This design was run with a modified .lib file in place of the original IHP SG13G2 PDK's. Gate delays, capacitances and power were changed (see the excerpt below), so these are not the results of the original IHP SG13G2. The PDK's .lef, .gds and wire RC files are unchanged.

### config.mk
export PLATFORM = ihp-sg13g2
export DESIGN_NAME = line_clear_sequencer
export DESIGN_NICKNAME = d
export VERILOG_FILES = /design/src/rtl/line_clear_sequencer_pkg.sv /design/src/rtl/line_clear_sequencer_row_remove.sv /design/src/rtl/line_clear_sequencer.sv
export SDC_FILE = /design/constraint.sdc
export NUM_CORES = 1
export LEC_CHECK = 0
export BUFFER_PORTS_ARGS = -buffer_cell sg13g2_buf_1
export CORE_MARGIN = 35
export CORE_UTILIZATION = 45
export CTS_CLUSTER_DIAMETER = 120
export DETAILED_ROUTE_END_ITERATION = 6
export GPL_TIMING_DRIVEN = 0
export LIB_FILES = /design/modified/sg13g2_stdcell_typ_1p20V_25C.lib
export PLACE_DENSITY = 0.74
export SLEW_MARGIN = 20
export SYNTH_ARGS = -nofsm -noshare
export SYNTH_HDL_FRONTEND = slang
export SYNTH_HIERARCHICAL = 1
export SYNTH_SLANG_ARGS = --single-unit
export TNS_END_PERCENT = 30
### constraint.sdc
create_clock -name clk -period 2 [get_ports clk]
set_input_delay 0.4 -clock clk [delete_from_list [all_inputs] [get_ports clk]]
set_output_delay 0.4 -clock clk [all_outputs]
set_load 0.01 [all_outputs]
### src/rtl/line_clear_sequencer_pkg.sv
// Shared state encodings and default board dimensions for the line-clear sequencer.
package line_clear_sequencer_pkg;

  typedef enum logic [1:0] {
    S_IDLE = 2'd0,
    S_SCAN = 2'd1,
    S_DONE = 2'd2
  } lcs_state_t;

  localparam int LCS_BOARD_W = 10;
  localparam int LCS_BOARD_H = 20;

endpackage

### src/rtl/line_clear_sequencer_row_remove.sv
// Combinational row deletion: rows above i_row drop by one, top row becomes empty.
module row_remove
  import line_clear_sequencer_pkg::*;
#(
  parameter int BOARD_W = LCS_BOARD_W,
  parameter int BOARD_H = LCS_BOARD_H
) (
  input  logic [BOARD_W*BOARD_H-1:0]   i_board,
  input  logic [$clog2(BOARD_H)-1:0]   i_row,
  output logic [BOARD_W*BOARD_H-1:0]   o_board
);

  localparam int ROW_W = $clog2(BOARD_H);

  for (genvar y = 0; y < BOARD_H; y++) begin : g_row
    if (y < BOARD_H - 1) begin : g_mid
      localparam logic [ROW_W-1:0] C_Y = ROW_W'(y);
      assign o_board[y*BOARD_W +: BOARD_W] = (i_row > C_Y) ? i_board[y*BOARD_W +: BOARD_W]
                                                           : i_board[(y+1)*BOARD_W +: BOARD_W];
    end else begin : g_top
      // Nothing can shift into the top row, and it is never below the removed row.
      assign o_board[y*BOARD_W +: BOARD_W] = '0;
    end
  end

endmodule

### src/rtl/line_clear_sequencer.sv
// Scans a placed board bottom-up, removes full rows one per cycle, and scores the pass.
// Optional macro LINE_CLEAR_STREAK_EN enables the consecutive-clear streak bonus.
module line_clear_sequencer
  import line_clear_sequencer_pkg::*;
#(
  parameter int BOARD_W = LCS_BOARD_W,
  parameter int BOARD_H = LCS_BOARD_H
) (
  input  logic                       clk,
  input  logic                       rst,
  input  logic                       start,
  input  logic [BOARD_W*BOARD_H-1:0] board_in,
  input  logic                       streak_clr,
  output logic                       busy,
  output logic                       done,
  output logic [BOARD_W*BOARD_H-1:0] board_out,
  output logic [2:0]                 lines_cleared,
  output logic [4:0]                 score_add,
  output logic [1:0]                 streak
);

  localparam int                ROW_W    = $clog2(BOARD_H);
  localparam logic [ROW_W-1:0]  LAST_ROW = ROW_W'(BOARD_H - 1);

  lcs_state_t                 r_state;
  lcs_state_t                 w_state_nxt;
  logic [ROW_W-1:0]           r_row;
  logic [2:0]                 r_count;
  logic [BOARD_W*BOARD_H-1:0] r_board;
  logic [BOARD_W*BOARD_H-1:0] r_board_out;
  logic [2:0]                 r_lines;
  logic [4:0]                 r_score;
  logic [BOARD_W*BOARD_H-1:0] w_removed;
  logic                       w_row_full;
  logic [4:0]                 w_score;

  row_remove #(.BOARD_W(BOARD_W), .BOARD_H(BOARD_H)) u_row_remove (
    .i_board (r_board),
    .i_row   (r_row),
    .o_board (w_removed)
  );

  assign w_row_full = &r_board[int'(r_row)*BOARD_W +: BOARD_W];

  always_comb begin
    w_state_nxt = r_state;
    case (r_state)
      S_IDLE:  if (start) w_state_nxt = S_SCAN;
      S_SCAN:  if (!w_row_full && (r_row == LAST_ROW)) w_state_nxt = S_DONE;
      S_DONE:  w_state_nxt = S_IDLE;
      default: w_state_nxt = S_IDLE;
    endcase
  end

  always_ff @(posedge clk) begin
    if (rst) begin
      r_state     <= S_IDLE;
      r_row       <= '0;
      r_count     <= '0;
      r_board_out <= '0;
      r_lines     <= '0;
      r_score     <= '0;
    end else begin
      r_state <= w_state_nxt;
      case (r_state)
        S_IDLE: begin
          if (start) begin
            r_row   <= '0;
            r_count <= '0;
          end
        end
        S_SCAN: begin
          // A full row is removed in place, so the same index is re-examined next cycle.
          if (w_row_full) begin
            if (r_count != 3'd7) r_count <= r_count + 3'd1;
          end else if (r_row != LAST_ROW) begin
            r_row <= r_row + ROW_W'(1);
          end
        end
        S_DONE: begin
          r_board_out <= r_board;
          r_lines     <= r_count;
          r_score     <= w_score;
        end
        default: ;
      endcase
    end
  end

  always_ff @(posedge clk) begin
    if ((r_state == S_IDLE) && start) r_board <= board_in;
    else if ((r_state == S_SCAN) && w_row_full) r_board <= w_removed;
  end

`ifdef LINE_CLEAR_STREAK_EN
  logic [1:0] r_streak;

  always_ff @(posedge clk) begin
    if (rst || streak_clr) begin
      r_streak <= '0;
    end else if (r_state == S_DONE) begin
      if (r_count == 3'd0)      r_streak <= 2'd0;
      else if (r_streak != 2'd3) r_streak <= r_streak + 2'd1;
    end
  end

  assign w_score = {2'b00, r_count} + {3'b000, r_streak};
  assign streak  = r_streak;
`else
  logic w_unused_streak_clr;
  assign w_unused_streak_clr = streak_clr;
  assign w_score = {2'b00, r_count};
  assign streak  = 2'b00;
`endif

  assign busy          = (r_state == S_SCAN);
  assign done          = (r_state == S_DONE);
  assign board_out     = r_board_out;
  assign lines_cleared = r_lines;
  assign score_add     = r_score;

endmodule

### ihp-sg13g2_excerpts/config.mk
# Excerpt of ihp-sg13g2/config.mk
# A value set with ?= is a default, which the design's own settings replace.
export DONT_USE_CELLS += \
sg13g2_lgcp_1 \
sg13g2_sighold \
sg13g2_slgcp_1 \
sg13g2_dfrbp_2
export IO_PLACER_V ?= Metal2
export IO_PLACER_H ?= Metal3
export CORE_MARGIN ?= 17.5
export PLACE_DENSITY ?= 0.65
export MIN_ROUTING_LAYER    ?= Metal2
export MAX_ROUTING_LAYER    ?= Metal5
### ihp-sg13g2_excerpts/tech.lef
# Excerpt of ihp-sg13g2/lef/sg13g2_tech.lef
LAYER Metal1
  TYPE ROUTING ;
  DIRECTION HORIZONTAL ;
  PITCH 0.42 ;
  WIDTH 0.16 ;
END Metal1
LAYER Metal2
  TYPE ROUTING ;
  DIRECTION VERTICAL ;
  PITCH 0.48 ;
  WIDTH 0.20 ;
END Metal2
LAYER Metal3
  TYPE ROUTING ;
  DIRECTION HORIZONTAL ;
  PITCH 0.42 ;
  WIDTH 0.20 ;
END Metal3
LAYER Metal4
  TYPE ROUTING ;
  DIRECTION VERTICAL ;
  PITCH 0.48 ;
  WIDTH 0.20 ;
END Metal4
LAYER Metal5
  TYPE ROUTING ;
  DIRECTION HORIZONTAL ;
  PITCH 0.42 ;
  WIDTH 0.20 ;
END Metal5
# Excerpt of ihp-sg13g2/lef/sg13g2_stdcell.lef
SITE CoreSite
  CLASS CORE ;
  SIZE 0.48 BY 3.78 ;
END CoreSite
### ihp-sg13g2_excerpts/setRC.tcl
# Excerpt of ihp-sg13g2/setRC.tcl
# Resistance in kohm and capacitance in pF, per um of wire. Final timing uses extracted values instead.
set_layer_rc -layer Metal2 -resistance 2.53519E-03 -capacitance 1.69121E-04
set_layer_rc -layer Metal3 -resistance 1.54329E-03 -capacitance 1.82832E-04
set_layer_rc -layer Metal4 -resistance 6.31424E-04 -capacitance 1.66454E-04
set_layer_rc -layer Metal5 -resistance 6.84051E-04 -capacitance 8.57431E-05
set_wire_rc -signal -resistance 2.07259E-03 -capacitance 1.73072E-04
set_wire_rc -clock -resistance 2.48603E-03 -capacitance 1.44812E-04
### ihp-sg13g2_excerpts/modified/cells.lib
/* modified .lib: these are not the original PDK's values */
/* An excerpt, not the whole library; the values are the modified ones that the flow read. It holds,
   for a selection of cell families, the type with the most total area after synthesis of the first
   run. Some cells of the worst setup path after layout of the first run are included. Some of that
   path's arcs have their delay table, with only the index points near the path's slews and loads.
   Of an arc's conditions, only those that set its delay on the path are kept. Further tables are
   examples, with their first few index points only. Everything else is left out. */
/* /design/modified/sg13g2_stdcell_typ_1p20V_25C.lib (modified) */
library (sg13g2_stdcell_typ_1p20V_25C) {
  delay_model : table_lookup;
  capacitive_load_unit (1,pf);
  leakage_power_unit : "1pW";
  time_unit : "1ns";
  voltage_unit : "1V";
  nom_voltage : 1.2;
  power_lut_template (POWER_7x7ds1) {
    variable_1 : input_transition_time;
    variable_2 : total_output_net_capacitance;
  }
  lu_table_template (TIMING_DELAY_7x7ds1) {
    variable_1 : input_net_transition;
    variable_2 : total_output_net_capacitance;
  }
  power_lut_template (passive_POWER_7x1ds1) {
    variable_1 : input_transition_time;
  }
  cell (sg13g2_a21o_2) {
    area : 14.5152;
    pin (X) {
      direction : "output";
      function : "((A1*A2)+B1)";
      timing () {
        related_pin : "A2";
        timing_sense : positive_unate;
        timing_type : combinational;
        when : "!B1";
        cell_rise (TIMING_DELAY_7x7ds1) {
          index_1 ("0.0186, 0.0966, 0.174");
          index_2 ("0.001, 0.0468");
          values ( \
            "0.0648538, 0.12054", \
            "0.0893923, 0.145509", \
            "0.1078, 0.164925" \
          );
        }
      }
    }
    pin (A1) {
      direction : "input";
      capacitance : 0.00226101;
    }
    pin (A2) {
      direction : "input";
      capacitance : 0.00225606;
    }
    pin (B1) {
      direction : "input";
      capacitance : 0.00214385;
    }
  }
  cell (sg13g2_a21oi_1) {
    area : 9.072;
    cell_leakage_power : 154.544;
    pin (Y) {
      direction : "output";
      function : "!((A1*A2)+B1)";
    }
    pin (A1) {
      direction : "input";
      capacitance : 0.00235086;
    }
    pin (A2) {
      direction : "input";
      capacitance : 0.0023786;
    }
    pin (B1) {
      direction : "input";
      capacitance : 0.00224507;
    }
  }
  cell (sg13g2_and4_1) {
    area : 14.5152;
    cell_leakage_power : 291.665;
    pin (X) {
      direction : "output";
      function : "(A*B*C*D)";
      timing () {
        related_pin : "A";
        timing_sense : positive_unate;
        timing_type : combinational;
        cell_rise (TIMING_DELAY_7x7ds1) {
          index_1 ("0.0186, 0.0966");
          index_2 ("0.001, 0.0234");
          values ( \
            "0.0967155, 0.167152", \
            "0.122281, 0.193301" \
          );
        }
      }
    }
    pin (A) {
      direction : "input";
      capacitance : 0.00156405;
    }
    pin (B) {
      direction : "input";
      capacitance : 0.00164722;
    }
    pin (C) {
      direction : "input";
      capacitance : 0.00164419;
    }
    pin (D) {
      direction : "input";
      capacitance : 0.00164944;
    }
  }
  cell (sg13g2_buf_1) {
    area : 7.2576;
    cell_leakage_power : 136.793;
    pin (X) {
      direction : "output";
      function : "A";
    }
    pin (A) {
      direction : "input";
      capacitance : 0.00205968;
    }
  }
  cell (sg13g2_buf_2) {
    area : 9.072;
    pin (X) {
      direction : "output";
      function : "A";
      timing () {
        related_pin : "A";
        timing_sense : positive_unate;
        timing_type : combinational;
        cell_rise (TIMING_DELAY_7x7ds1) {
          index_1 ("0.0186, 0.0966, 0.174");
          index_2 ("0.001, 0.0468");
          values ( \
            "0.0493401, 0.111058", \
            "0.0822874, 0.144956", \
            "0.103605, 0.167578" \
          );
        }
      }
    }
    pin (A) {
      direction : "input";
      capacitance : 0.00238353;
    }
  }
  cell (sg13g2_buf_4) {
    area : 14.5152;
    pin (X) {
      direction : "output";
      function : "A";
      timing () {
        related_pin : "A";
        timing_sense : positive_unate;
        timing_type : combinational;
        cell_fall (TIMING_DELAY_7x7ds1) {
          index_1 ("0.0186, 0.0966, 0.174");
          index_2 ("0.001, 0.0936, 0.156");
          values ( \
            "0.0549512, 0.111448, 0.142612", \
            "0.0878637, 0.145248, 0.17655", \
            "0.109582, 0.168802, 0.200076" \
          );
        }
      }
    }
    pin (A) {
      direction : "input";
      capacitance : 0.00336896;
    }
  }
  cell (sg13g2_dfrbpq_1) {
    area : 48.9888;
    cell_leakage_power : 1215.03;
    pin (Q) {
      direction : "output";
      function : "IQ";
      timing () {
        related_pin : "CLK";
        timing_sense : non_unate;
        timing_type : rising_edge;
        cell_fall (TIMING_DELAY_7x7ds1) {
          index_1 ("0.0186, 0.0966");
          index_2 ("0.001, 0.0234");
          values ( \
            "0.115714, 0.156838", \
            "0.143921, 0.18514" \
          );
        }
      }
    }
    pin (CLK) {
      direction : "input";
      capacitance : 0.00207726;
      internal_power () {
        rise_power (passive_POWER_7x1ds1) {
          index_1 ("0.0186, 0.0966, 0.174");
          values ( \
            "0.012041, 0.0116199, 0.0116487" \
          );
        }
      }
    }
    pin (D) {
      direction : "input";
      capacitance : 0.00106471;
    }
    pin (RESET_B) {
      direction : "input";
      capacitance : 0.00381499;
    }
    ff (IQ,IQN) {
      clear : "RESET_B'";
      clocked_on : "CLK";
      next_state : "D";
    }
  }
  cell (sg13g2_inv_1) {
    area : 5.4432;
    cell_leakage_power : 117.186;
    pin (Y) {
      direction : "output";
      function : "!(A)";
    }
    pin (A) {
      direction : "input";
      capacitance : 0.00232263;
    }
  }
  cell (sg13g2_inv_8) {
    area : 18.144;
    pin (Y) {
      direction : "output";
      function : "!(A)";
      timing () {
        related_pin : "A";
        timing_sense : negative_unate;
        timing_type : combinational;
        cell_rise (TIMING_DELAY_7x7ds1) {
          index_1 ("0.0186, 0.0966");
          index_2 ("0.001, 0.1872");
          values ( \
            "0.0156784, 0.0812428", \
            "0.0288476, 0.121934" \
          );
        }
      }
    }
    pin (A) {
      direction : "input";
      capacitance : 0.0181851;
    }
  }
  cell (sg13g2_mux2_1) {
    area : 18.144;
    cell_leakage_power : 472.971;
    pin (X) {
      direction : "output";
      function : "(!S*A0)+(S*A1)";
      timing () {
        related_pin : "A0";
        timing_sense : positive_unate;
        timing_type : combinational;
        cell_rise (TIMING_DELAY_7x7ds1) {
          index_1 ("0.0186, 0.0966, 0.174");
          index_2 ("0.001, 0.0234");
          values ( \
            "0.0777625, 0.147273", \
            "0.112718, 0.182556", \
            "0.136505, 0.207222" \
          );
        }
      }
      internal_power () {
        related_pin : "S";
        rise_power (POWER_7x7ds1) {
          index_1 ("0.0186, 0.0966, 0.174");
          index_2 ("0.001, 0.0234, 0.039");
          values ( \
            "0.00916754, 0.00955194, 0.00957972", \
            "0.00907528, 0.0094402, 0.00949918", \
            "0.00904377, 0.00933718, 0.00939939" \
          );
        }
      }
    }
    pin (A0) {
      direction : "input";
      capacitance : 0.00280836;
    }
    pin (A1) {
      direction : "input";
      capacitance : 0.00291346;
    }
    pin (S) {
      direction : "input";
      capacitance : 0.00510081;
    }
  }
  cell (sg13g2_nand2_1) {
    area : 7.2576;
    cell_leakage_power : 189.302;
    pin (Y) {
      direction : "output";
      function : "!(A*B)";
      internal_power () {
        related_pin : "B";
        rise_power (POWER_7x7ds1) {
          index_1 ("0.0186, 0.0966, 0.174");
          index_2 ("0.001, 0.0234, 0.039");
          values ( \
            "0.00209078, 0.00224892, 0.00222247", \
            "0.00192727, 0.00210301, 0.00210858", \
            "0.00205197, 0.00203692, 0.00207669" \
          );
        }
      }
    }
    pin (A) {
      direction : "input";
      capacitance : 0.00227988;
    }
    pin (B) {
      direction : "input";
      capacitance : 0.00235271;
    }
  }
  cell (sg13g2_nand4_1) {
    area : 10.8864;
    pin (Y) {
      direction : "output";
      function : "!(A*B*C*D)";
      timing () {
        related_pin : "A";
        timing_sense : negative_unate;
        timing_type : combinational;
        cell_fall (TIMING_DELAY_7x7ds1) {
          index_1 ("0.0186, 0.0966, 0.174, 0.3294, 0.6408");
          index_2 ("0.001, 0.0234, 0.039");
          values ( \
            "0.0554279, 0.229124, 0.347954", \
            "0.0807853, 0.261416, 0.380691", \
            "0.0986519, 0.293663, 0.413689", \
            "0.124223, 0.351939, 0.477936", \
            "0.161687, 0.444615, 0.589532" \
          );
        }
      }
    }
    pin (A) {
      direction : "input";
      capacitance : 0.00226811;
    }
    pin (B) {
      direction : "input";
      capacitance : 0.00237817;
    }
    pin (C) {
      direction : "input";
      capacitance : 0.00239297;
    }
    pin (D) {
      direction : "input";
      capacitance : 0.00236948;
    }
  }
  cell (sg13g2_nor2_1) {
    area : 7.2576;
    cell_leakage_power : 200.675;
    pin (Y) {
      direction : "output";
      function : "!(A+B)";
      timing () {
        related_pin : "A";
        timing_sense : negative_unate;
        timing_type : combinational;
        cell_rise (TIMING_DELAY_7x7ds1) {
          index_1 ("0.0186, 0.0966");
          index_2 ("0.001, 0.0234, 0.039");
          values ( \
            "0.0453037, 0.18675, 0.283712", \
            "0.0708594, 0.220363, 0.317651" \
          );
        }
      }
    }
    pin (A) {
      direction : "input";
      capacitance : 0.0026758;
    }
    pin (B) {
      direction : "input";
      capacitance : 0.00256877;
    }
  }
  cell (sg13g2_o21ai_1) {
    area : 9.072;
    cell_leakage_power : 326.731;
    pin (Y) {
      direction : "output";
      function : "!((A1+A2)*B1)";
      timing () {
        related_pin : "A1";
        timing_sense : negative_unate;
        timing_type : combinational;
        cell_rise (TIMING_DELAY_7x7ds1) {
          index_1 ("0.0966, 0.174");
          index_2 ("0.001, 0.0234");
          values ( \
            "0.122046, 0.327721", \
            "0.145772, 0.363219" \
          );
        }
      }
    }
    pin (A1) {
      direction : "input";
      capacitance : 0.00293325;
    }
    pin (A2) {
      direction : "input";
      capacitance : 0.00290632;
    }
    pin (B1) {
      direction : "input";
      capacitance : 0.00279238;
    }
  }
  cell (sg13g2_or4_1) {
    area : 14.5152;
    cell_leakage_power : 187.405;
    pin (X) {
      direction : "output";
      function : "(A+B+C+D)";
      timing () {
        related_pin : "A";
        timing_sense : positive_unate;
        timing_type : combinational;
        cell_rise (TIMING_DELAY_7x7ds1) {
          index_1 ("0.0186, 0.0966, 0.174");
          index_2 ("0.001, 0.0234, 0.039");
          values ( \
            "0.056742, 0.11524, 0.152356", \
            "0.0929292, 0.151299, 0.188427", \
            "0.117935, 0.177342, 0.214335" \
          );
        }
      }
    }
    pin (A) {
      direction : "input";
      capacitance : 0.00245846;
    }
    pin (B) {
      direction : "input";
      capacitance : 0.00237229;
    }
    pin (C) {
      direction : "input";
      capacitance : 0.00234117;
    }
    pin (D) {
      direction : "input";
      capacitance : 0.00226318;
    }
  }
  cell (sg13g2_tielo) {
    area : 7.2576;
    cell_leakage_power : 71.153;
    pin (L_LO) {
      direction : "output";
      function : "0";
    }
  }
}
(results with the modified .lib)
# == Yosys cells after proc, flatten, opt, wreduce, memory -nomap -nowiden ==
# Cells that the tools add are included.
# totals
ff_bits,413
in_bits,204
out_inout_bits,212
wordCells,140
# op_classes
n_addsub,2
mul,1
n_lt_le_gt_ge,19
n_eq_ne,30
shift,1
mux,32
reduce_logical,30
# op_table
cell,n
two-way mux 200 bit,2
variable part select 200 x 10 -> 10 bit,1
two-way mux 10 bit,19
"inequality test 2 bit, second input constant",21
"> comparator 5 x 4 -> 1 bit, second input constant",8
AND reduction 2 bit,20
"> comparator 5 x 3 -> 1 bit, second input constant",4
"> comparator 5 bit, second input constant",3
two-way mux 5 bit,3
"> comparator 5 x 1 -> 1 bit, second input constant",2
"> comparator 5 x 2 -> 1 bit, second input constant",2
one-hot mux 5 bit (2 select lines),1
AND reduction 10 bit,1
two-way mux 3 bit,3
"multiplier 5 x 3 -> 8 bit, second input constant",1
"inequality test 2 x 1 -> 1 bit, second input constant",4
AND reduction 4 bit,2
one-hot mux 3 bit (2 select lines),1
"adder 5 x 1 -> 5 bit, second input constant",1
"equality test 5 bit, second input constant",1
"inequality test 5 bit, second input constant",1
two-way mux 2 bit,2
one-hot mux 2 bit (2 select lines),1
nonzero test 2 bit,2
7 further kinds,9

# == Depth between registers and ports, before layout ==
# Gate-level depths: netlist of the first run.
# logic_depth
ltp_word,7
mapped_depth,14
ltp_nobuf,8

# == Modules after synthesis ==
# The synthesis of the first run kept the hierarchy.
# by_module_without_submodules
mod,instances,cells_per_inst,area_per_inst_um2,seq_area_each_um2
line_clear_sequencer,1,2191,35669.8,20232.4
row_remove,1,253,4038.9,0.0

# == Least setup slack after synthesis of the first run ==
# No wires, ideal clock.
# synth_path
path_type,register to register
from,reg r_row[0]
to,reg r_count[1]
setup_ns,0.087
arrival_ns,1.218
t_required_ns,1.913
slack_ns,0.696
path_stages_with_launch,13
n_path_buf,4
period_less_slack_ns,1.304
path_cell_list,dfrbpq_1 -> buf_8 -> mux2_1 -> o21ai_1 -> o21ai_1 -> nand4_1 -> o21ai_1 -> buf_2 -> a21oi_2 -> buf_8 -> buf_16 -> or4_1 -> and3_1
# synth_between
elab_chain_len,5
# synth_lines
element,line_no,source
from (decl),line_clear_sequencer.sv:27,logic [ROW_W-1:0] r_row;
from (signal assigned),line_clear_sequencer.sv:77,r_row <= r_row + ROW_W'(1);
multiplier 5 x 3 -> 8 bit,line_clear_sequencer.sv:43,assign w_row_full = &r_board[int'(r_row)*BOARD_W +: BOARD_W];
variable part select 200 x 10 -> 10 bit,line_clear_sequencer.sv:43,
AND reduction 10 bit,line_clear_sequencer.sv:43,
inequality test 2 x 1 -> 1 bit (no source line),--,
AND reduction 4 bit (no source line),--,
to (signal assigned),line_clear_sequencer.sv:75,if (r_count != 3'd7) r_count <= r_count + 3'd1;
to (decl),line_clear_sequencer.sv:28,logic [2:0] r_count;
# No other way between the ends.
# A chain may end at the register's enable or synchronous reset.

# == Worst setup path in the final report of the first run ==
# layout_path
from,reg r_row[2]
to,reg r_board[0]
# layout_between
elab_chain_len,6
elab_cells_between_ends,8
classes_between,1 x mul; 1 x order compare; 1 x eq/ne; 1 x shift; 4 x reduce/logical
# layout_lines
element,line_no,source
multiplier 5 x 3 -> 8 bit,line_clear_sequencer.sv:43,
variable part select 200 x 10 -> 10 bit,line_clear_sequencer.sv:43,
AND reduction 10 bit,line_clear_sequencer.sv:43,
logical AND 1 bit,line_clear_sequencer.sv:92,else if ((r_state == S_SCAN) && w_row_full) r_board <= w_removed;
nonzero test 2 bit (no source line),--,
AND reduction 2 bit (no source line) *,--,
to (signal assigned),line_clear_sequencer.sv:91,if ((r_state == S_IDLE) && start) r_board <= board_in;
to (signal assigned),line_clear_sequencer.sv:92,
to (decl),line_clear_sequencer.sv:29,logic [BOARD_W*BOARD_H-1:0] r_board;
# Every way passes the cells marked *; elsewhere a longest branch is shown, timed or not.

# == Cells and area after synthesis of the first run, for the excerpt's cell types ==
# synth_cells_by_type
cell_type,n,total_area_um2
dfrbpq_1,413,20232.4
nand2_1,733,5319.8
mux2_1,197,3574.4
a21oi_1,298,2703.5
buf_1,135,979.8
inv_1,88,479.0
buf_4,22,319.3
nand4_1,23,250.4
buf_2,20,181.4
o21ai_1,20,181.4
and4_1,10,145.2
nor2_1,10,72.6
or4_1,3,43.5
inv_8,2,36.3
a21o_2,1,14.5
tielo,2,14.5
other types (22),467,5160.7
total,2444,39708.7

# == Slew, load and delay along the final worst setup path of the first run ==
# Extracted parasitics: loads include the wires, and delays are computed at the effective capacitance, not at the whole load.
# layout_path_start
path_type,register to register
launch_clock_arrival_ns,0.2443
# layout_path_arcs
cell_type,pins,edges,input_wire_delay_ns,input_transition_ns,output_load_pF,arc_delay_ns,out_arrival_ns
dfrbpq_1,CLK->Q,rise->fall,0.0000,0.0210,0.0075,0.1286,0.3729
buf_4,A->X,fall->fall,0.0000,0.0241,0.0654,0.0958,0.4687
inv_8,A->Y,fall->rise,0.0012,0.0563,0.0136,0.0274,0.4973
buf_4,A->X,rise->rise,0.0001,0.0203,0.0724,0.1127,0.6100
nand4_1,A->Y,rise->fall,0.0041,0.0769,0.0105,0.1498,0.7640
o21ai_1,A2->Y,fall->rise,0.0001,0.1450,0.0107,0.2244,0.9886
nand4_1,A->Y,rise->fall,0.0002,0.1902,0.0113,0.1927,1.1814
o21ai_1,A1->Y,fall->rise,0.0002,0.1682,0.0040,0.1730,1.3546
buf_2,A->X,rise->rise,0.0000,0.1129,0.0163,0.1077,1.4624
a21o_2,A2->X,rise->rise,0.0001,0.0407,0.0095,0.0822,1.5447
buf_8,A->X,rise->rise,0.0001,0.0283,0.0410,0.0670,1.6117
buf_16,A->X,rise->rise,0.0002,0.0290,0.0615,0.0635,1.6755
buf_16,A->X,rise->rise,0.0015,0.0252,0.1363,0.0723,1.7493
buf_8,A->X,rise->rise,0.0025,0.0413,0.0102,0.0620,1.8138
buf_2,A->X,rise->rise,0.0001,0.0174,0.0418,0.1034,1.9173
nand2_1,B->Y,rise->fall,0.0006,0.0824,0.0100,0.0936,2.0116
nand3_1,A->Y,fall->rise,0.0002,0.0695,0.0045,0.0514,2.0631
# layout_capture
arrival_ns,2.0632
t_required_ns,2.1512
slack_ns,0.0881

(results with the modified .lib)
==> results of run 1 <==
[through the flow]
step / worst slack, ns / total power (W) / TNS (ns) / utilization
after global placement: 0.140 / 0.0146 / 0 / 0.530
after floorplan: 0.696 / 0.0140 / 0 / -
after global routing: -0.0164 / 0.0245 / -0.0179 / 0.585
final: 0.0881 / 0.0240 / 0 / 0.585
after detailed placement: -0.831 / 0.0147 / -129.72 / 0.545
after CTS: 0.0115 / 0.0240 / 0 / 0.582
[cell type report]
class | instances | area share
tie | 427 | 0.0614
inverter | 91 | 0.0103
sequential | 413 | 0.401
clock buffer | 66 | 0.0588
buffer | 214 | 0.0487
timing repair buffer | 604 | 0.0933
multi-input combinational | 1723 | 0.327
[logic make-up after synthesis]
kind of cell | Yosys count | synth area share
AO/OA/AOI/OAI | 412 | 0.0993
buffers and inverters | 305 | 0.0746
flip-flops | 413 | 0.510
multiplexers | 198 | 0.0910
other | 3 | 0.000548
AND/OR/NAND/NOR | 1113 | 0.225
[repair_timing]
item,CTS,global route
resized for setup,51,27
pin swaps,7,18
hold endpoints to repair,0,0
setup buffers,4,7
setup endpoints to repair,205,145
[power by group through the flow]
stage	Combinational, W	Sequential (W)	Clock, W
2_1_floorplan	0.000890	0.0131	0
3_3_place_gp	0.00118	0.0134	0
3_5_place_dp	0.00128	0.0134	0
4_1_cts	0.00130	0.0133	0.00934
5_1_grt	0.00148	0.0134	0.00964
6_report	0.00134	0.0133	0.00936
[state kept, by name, indices dropped and copies added, names as in the netlist]
name / cells
r_count: 3
r_state: 2
lines_cleared: 3
r_row: 5
r_board: 200
board_out: 200
[tightest hold or removal path: stages, from the launching register on]
cell and delay [ns]:
dfrbpq_1 0.12, nand2_1 0.03, a21oi_1 0.04
[path summary, 6_finish.rpt]
check	startpoint	endpoint	slack [ns]	depth (start not counted)
max	r_row[2]	r_board[0]	0.09	16
min	board_out[143]	board_out[143]	0.21	2
max reg2reg	r_row[2]	r_board[0]	0.09	16
min reg2reg	board_out[143]	board_out[143]	0.21	2
[Yosys cell counts (all sizes together)]
library cell,count,area (sq um)
a21o,3,39.9
a21oi,299,2720
a221oi,8,116
a22oi,82,890
and2,15,136
and3,7,88.9
and4,10,145
buf,214,2440
dfrbpq,413,20200
inv,91,523
mux2,197,3570
mux4,1,38.1
nand2,734,5330
nand2b,8,72.6
nand3,275,2490
nand3b,2,25.4
nand4,23,250
nor2,11,83.5
nor2b,7,63.5
nor3,7,85.3
nor4,6,65.3
o21ai,20,181
or2,4,36.3
or3,1,12.7
or4,3,43.5
tiehi,1,7.26
tielo,2,14.5
[routing by layer]
layer,wire length [um],vias up
Metal1,-,10400
Metal5,394,-
Metal3,54500,648
Metal4,5270,14
Metal2,61100,9643
==> metrics, run 1 <==
CTS max path bufs=3; fin nets=3739; Metal3 GRT Util=0.185; maximum vdd drop=20100 uV; fillcell total=4709; crit-path cells=buf_4 > inv_8 > buf_4 > nand4_1 > o21ai_1 > nand4_1 > o21ai_1 > buf_2 > a21o_2 > buf_8 > buf_16 > buf_16 > buf_8 > buf_2 > nand2_1 > nand3_1; Worst-Margin Slew=0.337 ns; CP endpoint kind=flop; share of cells above drive strength 1=0.0571; Final min period=1.91 ns; Site Rows=77; hold buffer count at cts=0; P_sw=0.00341 W; Multi-input gate area=16500 sq um; switching share of power=0.142; Die Y-Extent=367 um; drt wl/cell=34.3 um; placed cell count=3461; Synth Warn #=4; Largest delay share family, worst path=buffers and inverters; vias per cell=5.85; Max Cap Viol=0; routed wire length=121 mm; synth unique cells=38; PwrDens=476 nW/um^2; Metal4 Use GR=0.00400; grt ovf=0; busiest layer in global routing=Metal2; post-synthesis sequential area ratio=0.510; Starting Density=0.460; f_max=0.523 GHz; status=finished, final reports clean; Area growth syn-to-layout=27.2%; gpl congestion=0.584; Vias=20700; clk root buf=buf_16; storage element area=20200 sq um; Clock Latency Late Sink=0.25 ns; most frequent cells in the layout=nand2_1, buf_1, tiehi; Pre-antenna DRT Iters=5; clock power share=0.390; io pins=416; Worst path max stage delay=0.22 ns; n_diodes=0; Worst Hold Class=reg2reg; Layout Cells excl Fill=3538; DP Area=47100 sq um; Flop pwr share=0.555; TritonCTS clock tree=done; GRT Resource Usage Total=0.114; commonest non-fill, non-tap cell in the layout=nand2_1; vias in the first global route=20700; Critical Setup Path Class=reg2reg; CTS Sinks=413; Iter 0 DRT Violations=1398; Final setup viols=0; clock transition at the registers of the reported paths=0.02 ns; max-fanout violation count=0; Synth Instances=2444; Rel. slew slack=0.866; HPWL Detailed=99.1 mm; mapped cell area=39700 sq um; H-tree depth=3; fin. max-slew vios=0; die area=135000 sq um; P_leak=3470 nW; Comb pwr share=0.056; Tapcell Cnt=0; Post-Layout Inst Area=50500 sq um; Req. time, crit path=2.15 ns; DR DRC count=0; CP max stage cell=o21ai_1; Setup Skew=0.00759 ns; pin count of the biggest net entering global routing=9; Core Box Area=86300 sq um; final hold slack=0.213 ns; antenna violations before repair=1; #FFs+latches synth=413; Power Internal=0.0206 W; Die X=367 um; Final ANT Viol Nets=0; Mapped Avg Cell Area=16.2 sq um; crit path launch type=flop; Metal2 Use GR=0.273; total CTS buffers=61; critical path arrival=2.06 ns; worst-path fanout max=8; first-pass GRT wire length=170 mm; Final Hold Viols=0; number of I/O port buffers=409; final worst-path cycle share=0.956; Critical path buffers and inverters=9
No activity file was read; power rests on OpenSTA's default activity.
==> run 2: changes to the inputs <==
REMOVE_ABC_BUFFERS = 1   (was unset)
(results with the modified .lib)
==> metrics, run 2 (same netlist as run 1, synthesis figures left out) <==
status=finished, final reports clean (unchanged); pin count of the biggest net entering global routing=9 (unchanged); first-pass GRT wire length=170 mm (about the same); Area growth syn-to-layout=23.9% (was 27.2%); TritonCTS clock tree=done (unchanged); CP max stage cell=o21ai_1 (unchanged); routed wire length=121 mm (about the same); Pre-antenna DRT Iters=5 (unchanged); P_leak=3550 nW (was 3470 nW); Final min period=1.93 ns (was 1.91 ns); Post-Layout Inst Area=49200 sq um (was 50500 sq um); antenna violations before repair=2 (was 1); Final setup viols=0 (unchanged); hold buffer count at cts=0 (unchanged); drt wl/cell=35.2 um (was 34.3 um); grt ovf=0 (unchanged); die area=135000 sq um (unchanged); max-fanout violation count=0 (unchanged); RSZ-0062 raised after global routing=true; n_diodes=0 (unchanged); critical path arrival=2.08 ns (was 2.06 ns); final worst-path cycle share=0.964 (was 0.956); worst-path fanout max=8 (unchanged); Max Cap Viol=0 (unchanged); Final Hold Viols=0 (unchanged); Tapcell Cnt=0 (unchanged); Largest delay share family, worst path=buffers and inverters (unchanged); H-tree depth=3 (unchanged); final hold slack=0.213 ns (about the same); HPWL Detailed=96.8 mm (was 99.1 mm); PwrDens=487 nW/um^2 (was 476 nW/um^2); Final ANT Viol Nets=0 (unchanged); Die X=367 um (unchanged); Starting Density=0.460 (unchanged); Critical Setup Path Class=reg2reg (unchanged); fin. max-slew vios=0 (unchanged); Rel. slew slack=0.819 (was 0.866); Worst path max stage delay=0.22 ns (about the same); total CTS buffers=61 (unchanged); vias in the first global route=20400 (was 20700); Core Box Area=86300 sq um (unchanged); Vias=20300 (was 20700); Site Rows=77 (unchanged); Req. time, crit path=2.15 ns (about the same); DP Area=45400 sq um (was 47100 sq um); io pins=416 (unchanged); clk root buf=buf_16 (unchanged); number of I/O port buffers=410 (was 409); share of cells above drive strength 1=0.0432 (was 0.0571); most frequent cells in the layout=nand2_1, buf_1, tiehi (unchanged); f_max=0.519 GHz (was 0.523 GHz); Worst Hold Class=reg2reg (unchanged); Setup Skew=0.00909 ns (was 0.00759 ns); CP endpoint kind=flop (unchanged); crit path launch type=flop (unchanged); DR DRC count=0 (unchanged); GRT Resource Usage Total=0.113 (was 0.114); Clock Latency Late Sink=0.25 ns (about the same); CTS Sinks=413 (unchanged); maximum vdd drop=15700 uV (was 20100 uV); vias per cell=5.93 (was 5.85); fin nets=3628 (was 3739); clock transition at the registers of the reported paths=0.02 ns (about the same); Worst-Margin Slew=0.455 ns (was 0.337 ns); crit-path cells=buf_8 > buf_8 > inv_8 > buf_8 > mux2_2 > o21ai_1 > nand3_1 > nor3_2 > buf_1 > a21oi_2 > buf_2 > buf_1 > nand3_1 > nand3_1 (was buf_4 > inv_8 > buf_4 > nand4_1 > o21ai_1 > nand4_1 > o21ai_1 > buf_2 > a21o_2 > buf_8 > buf_16 > buf_16 > buf_8 > buf_2 > nand2_1 > nand3_1); Critical path buffers and inverters=7 (was 9); Die Y-Extent=367 um (unchanged); gpl congestion=0.595 (was 0.584); Iter 0 DRT Violations=1448 (was 1398); CTS max path bufs=3 (unchanged); commonest non-fill, non-tap cell in the layout=nand2_1 (unchanged)
==> run 2: cell types whose count changed in the layout (fill, tap and decap cells not counted), moves of 4 or more <==
cell and change:
buf_1 -55, buf_4 -24, buf_2 -19, buf_8 -9
buf_16 -4
==> run 2: area by class of cell <==
| type | count | area, sq um |
|---|---|---|
| Fill cell | 4756 | 37100 |
| Inverter | 91 | 526 |
| Multi-Input combinational cell | 1723 | 16500 |
| Clock buffer | 66 | 2970 |
| Tie cell | 427 | 3100 |
| Sequential cell | 413 | 20200 |
| Timing Repair Buffer | 707 | 5860 |
==> run 2: worst min-delay path: cells and delay by family, from the launching register on <==
kind | cells | cell delay [ns]
AOI/OAI and AO/OA | 1 | 0.03
DFF | 1 | 0.12
and+or+nand+nor | 1 | 0.03
==> run 2: repair_timing <==
| item | CTS | global route |
|---|---|---|
| setup buffers | 9 | 6 |
| pin swaps | 9 | 12 |
| gates resized for setup | 88 | 60 |
| endpoints found under the setup margin | 210 | 201 |
==> run 2: worst paths after layout <==
| kind | startpoint | endpoint | slack, ns | cells past startpoint |
|---|---|---|---|---|
| worst min register to register | board_out[10] | board_out[10] | 0.21 | 2 |
| worst max register to register | r_row[0] | r_board[45] | 0.07 | 14 |
| worst min-delay path | board_out[10] | board_out[10] | 0.21 | 2 |
| worst max-delay path | r_row[0] | r_board[45] | 0.07 | 14 |
==> run 2: report_power, final <==
group / total, W / switching, W / internal (W)
combinational: 0.00130 / 0.000614 / 0.000681
sequential: 0.0133 / 0.000473 / 0.0128
clock: 0.00938 / 0.00229 / 0.00709
==> run 2: layer usage <==
metal | routed length, um | part of all wire | track usage | up-vias
Metal5 | 300 | 0.0025 | 0.000509 | -
Metal3 | 57200 | 0.47 | 0.192 | 625
Metal1 | - | - | - | 10200
Metal2 | 58500 | 0.48 | 0.263 | 9508
Metal4 | 4670 | 0.039 | 0.00332 | 14
==> run 2: through the flow <==
stage / setup WS (ns) / utilization / std cells / total power, W / setup TNS [ns]
final: 0.0723 / 0.570 / 3427 / 0.0240 / 0
after detailed placement: -0.975 / 0.526 / 3351 / 0.0146 / -142.03
after CTS: -0.00519 / 0.565 / 3423 / 0.0239 / -0.00519
after floorplan: -3.16 / - / 2654 / 0.0140 / -730.59
after global placement: -10.90 / 0.502 / 3064 / 0.0146 / -2675.04
after global routing: -0.0114 / 0.570 / 3427 / 0.0245 / -0.0217
==> run 3: changes to the inputs <==
GPL_TIMING_DRIVEN = unset   (was 0)
(results with the modified .lib)
==> metrics, run 3 (same netlist as run 1, synthesis figures left out) <==
Clock Latency Late Sink=0.24 ns (was 0.25 ns); Core Box Area=86300 sq um (unchanged); Final ANT Viol Nets=0 (unchanged); Die Y-Extent=367 um (unchanged); Site Rows=77 (unchanged); final hold slack=0.213 ns (about the same); Vias=19500 (was 20300); critical path arrival=1.97 ns (was 2.08 ns); total CTS buffers=61 (unchanged); final worst-path cycle share=0.912 (was 0.964); Largest delay share family, worst path=buffers and inverters (unchanged); drt wl/cell=31.3 um (was 35.2 um); P_leak=3560 nW (was 3550 nW); Post-Layout Inst Area=48700 sq um (was 49200 sq um); CP max stage cell=o21ai_1 (unchanged); Metal3 wire length=51.1 mm (was 57.2 mm); Flop pwr share=0.558 (was 0.554); Pre-antenna DRT Iters=5 (unchanged); clock power share=0.390 (was 0.392); Power Internal=0.0206 W (about the same); Critical Setup Path Class=reg2reg (unchanged); most frequent cell on the critical path=nand3_1; most frequent cells in the layout=nand2_1, buf_1, tiehi (unchanged); CP startpoint=r_row[0] (unchanged); CTS Sinks=413 (unchanged); Area growth syn-to-layout=22.8% (was 23.9%); CTS max path bufs=3 (unchanged); routed wire length=107 mm (was 121 mm); crit-path cells=buf_4 > buf_2 > inv_8 > mux2_1 > o21ai_1 > nand3_1 > nor3_2 > a21o_2 > buf_8 > buf_8 > buf_1 > nand3_1 > nand3_1 (was buf_8 > buf_8 > inv_8 > buf_8 > mux2_2 > o21ai_1 > nand3_1 > nor3_2 > buf_1 > a21oi_2 > buf_2 > buf_1 > nand3_1 > nand3_1); die area=135000 sq um (unchanged); Starting Density=0.460 (unchanged); status=finished, final reports clean (unchanged); maximum vdd drop=16600 uV (was 15700 uV); vias in the first global route=19800 (was 20400); f_max=0.548 GHz (was 0.519 GHz); GRT Resource Usage Total=0.101 (was 0.113); Final setup viols=0 (unchanged); fin. max-slew vios=0 (unchanged); Req. time, crit path=2.15 ns (about the same); Critical path buffers and inverters=6 (was 7); gpl congestion=0.598 (was 0.595); Tapcell Cnt=0 (unchanged); Metal4 WL=3.14 mm (was 4.67 mm); first-pass GRT wire length=154 mm (was 170 mm); Iter 0 DRT Violations=1057 (was 1448); DR DRC count=0 (unchanged); P_sw=0.00326 W (was 0.00338 W); TritonCTS clock tree=done (unchanged); Max Cap Viol=0 (unchanged); grt ovf=0 (unchanged); switching share of power=0.137 (was 0.141); Setup Skew=0.00814 ns (was 0.00909 ns); H-tree depth=3 (unchanged); Final Hold Viols=0 (unchanged); n_diodes=0 (unchanged); number of I/O port buffers=410 (unchanged); io pins=416 (unchanged); Die X=367 um (unchanged); placed cell count=3363 (was 3351); share of cells above drive strength 1=0.0352 (was 0.0432); Worst-Margin Slew=0.466 ns (was 0.455 ns); Pwr Total=0.0238 W (was 0.0240 W); HPWL Detailed=88.2 mm (was 96.8 mm); antenna violations before repair=0 (was 2); Comb pwr share=0.052 (was 0.054); pin count of the biggest net entering global routing=9 (unchanged); clk root buf=buf_16 (unchanged); crit path launch type=flop (unchanged); CP endpoint kind=flop (unchanged); vias per cell=5.68 (was 5.93); worst reg2reg startpoint=r_row[0] (unchanged); Metal2 Wirelength=53.2 mm (was 58.5 mm); PwrDens=489 nW/um^2 (was 487 nW/um^2); Worst path max stage delay=0.22 ns (about the same); Layout Cells excl Fill=3434 (was 3427); max-fanout violation count=0 (unchanged); clock transition at the registers of the reported paths=0.02 ns (about the same); Hold Crit Start=board_out[96] (was board_out[10]); Worst Hold Class=reg2reg (unchanged); Rel. slew slack=0.814 (was 0.819); fin nets=3635 (was 3628); Final min period=1.82 ns (was 1.93 ns); DP Area=45700 sq um (was 45400 sq um); commonest non-fill, non-tap cell in the layout=nand2_1 (unchanged); hold buffer count at cts=0 (unchanged); worst-path fanout max=8 (unchanged)
-- run 3: changes by cell type in the layout (fill, tap and decap cells not counted), moves of 2 or more --
cell and delta:
buf_1 +30, buf_16 -3, buf_8 -20, nor4_2 -2
buf_4 -8, buf_2 +8, nor4_1 +2
-- run 3: worst min-delay path: stages (launching register included) --
cell and delay [ns]:
dfrbpq_1 0.13, nand2_1 0.03, a21oi_1 0.03
-- run 3: metrics by stage --
| stage | TNS (ns) | setup slack, ns | util |
|---|---|---|---|
| 2_1_floorplan | -730.59 | -3.16 | - |
| 3_5_place_dp | 0 | 0.0589 | 0.529 |
| 3_3_place_gp | 0 | 0.0748 | 0.529 |
| 6_report | 0 | 0.176 | 0.565 |
| 5_1_grt | -0.0318 | -0.0159 | 0.565 |
| 4_1_cts | 0 | 0.0426 | 0.564 |
-- run 3: final timing paths --
path / slack, ns / to / depth (start not counted)
hold / removal: 0.21 / board_out[96] / 2
hold reg to reg: 0.21 / board_out[96] / 2
setup reg to reg: 0.18 / r_board[108] / 13
setup / recovery: 0.18 / r_board[108] / 13
-- run 3: routing by layer --
layer | global-route usage | up-vias | part of all wire
Metal1 | - | 10200 | -
Metal2 | 0.236 | 8855 | 0.50
Metal3 | 0.172 | 457 | 0.48
Metal4 | 0.00185 | 2 | 0.029
Metal5 | 0 | - | 0.000047
-- run 3: final cells by class --
class                      instances  area, sq um
clock buffer                      66         2970
timing repair buffer             714         5430
multi-input combinational       1723        16500
fill                            4821        37600
sequential                       413        20200
tie                              427         3100
inverter                          91          523
-- run 3: timing repair --
action	CTS	global route
setup buffers	0	5
endpoints found under the setup margin	0	180
resized for setup	0	4
-- run 3: power by group through the flow --
stage	combinational, W	clock [W]	sequential, W
2_1_floorplan	0.000874	0	0.0131
3_3_place_gp	0.00116	0	0.0134
3_5_place_dp	0.00120	0	0.0134
4_1_cts	0.00121	0.00933	0.0133
5_1_grt	0.00138	0.00963	0.0134
6_report	0.00124	0.00929	0.0133
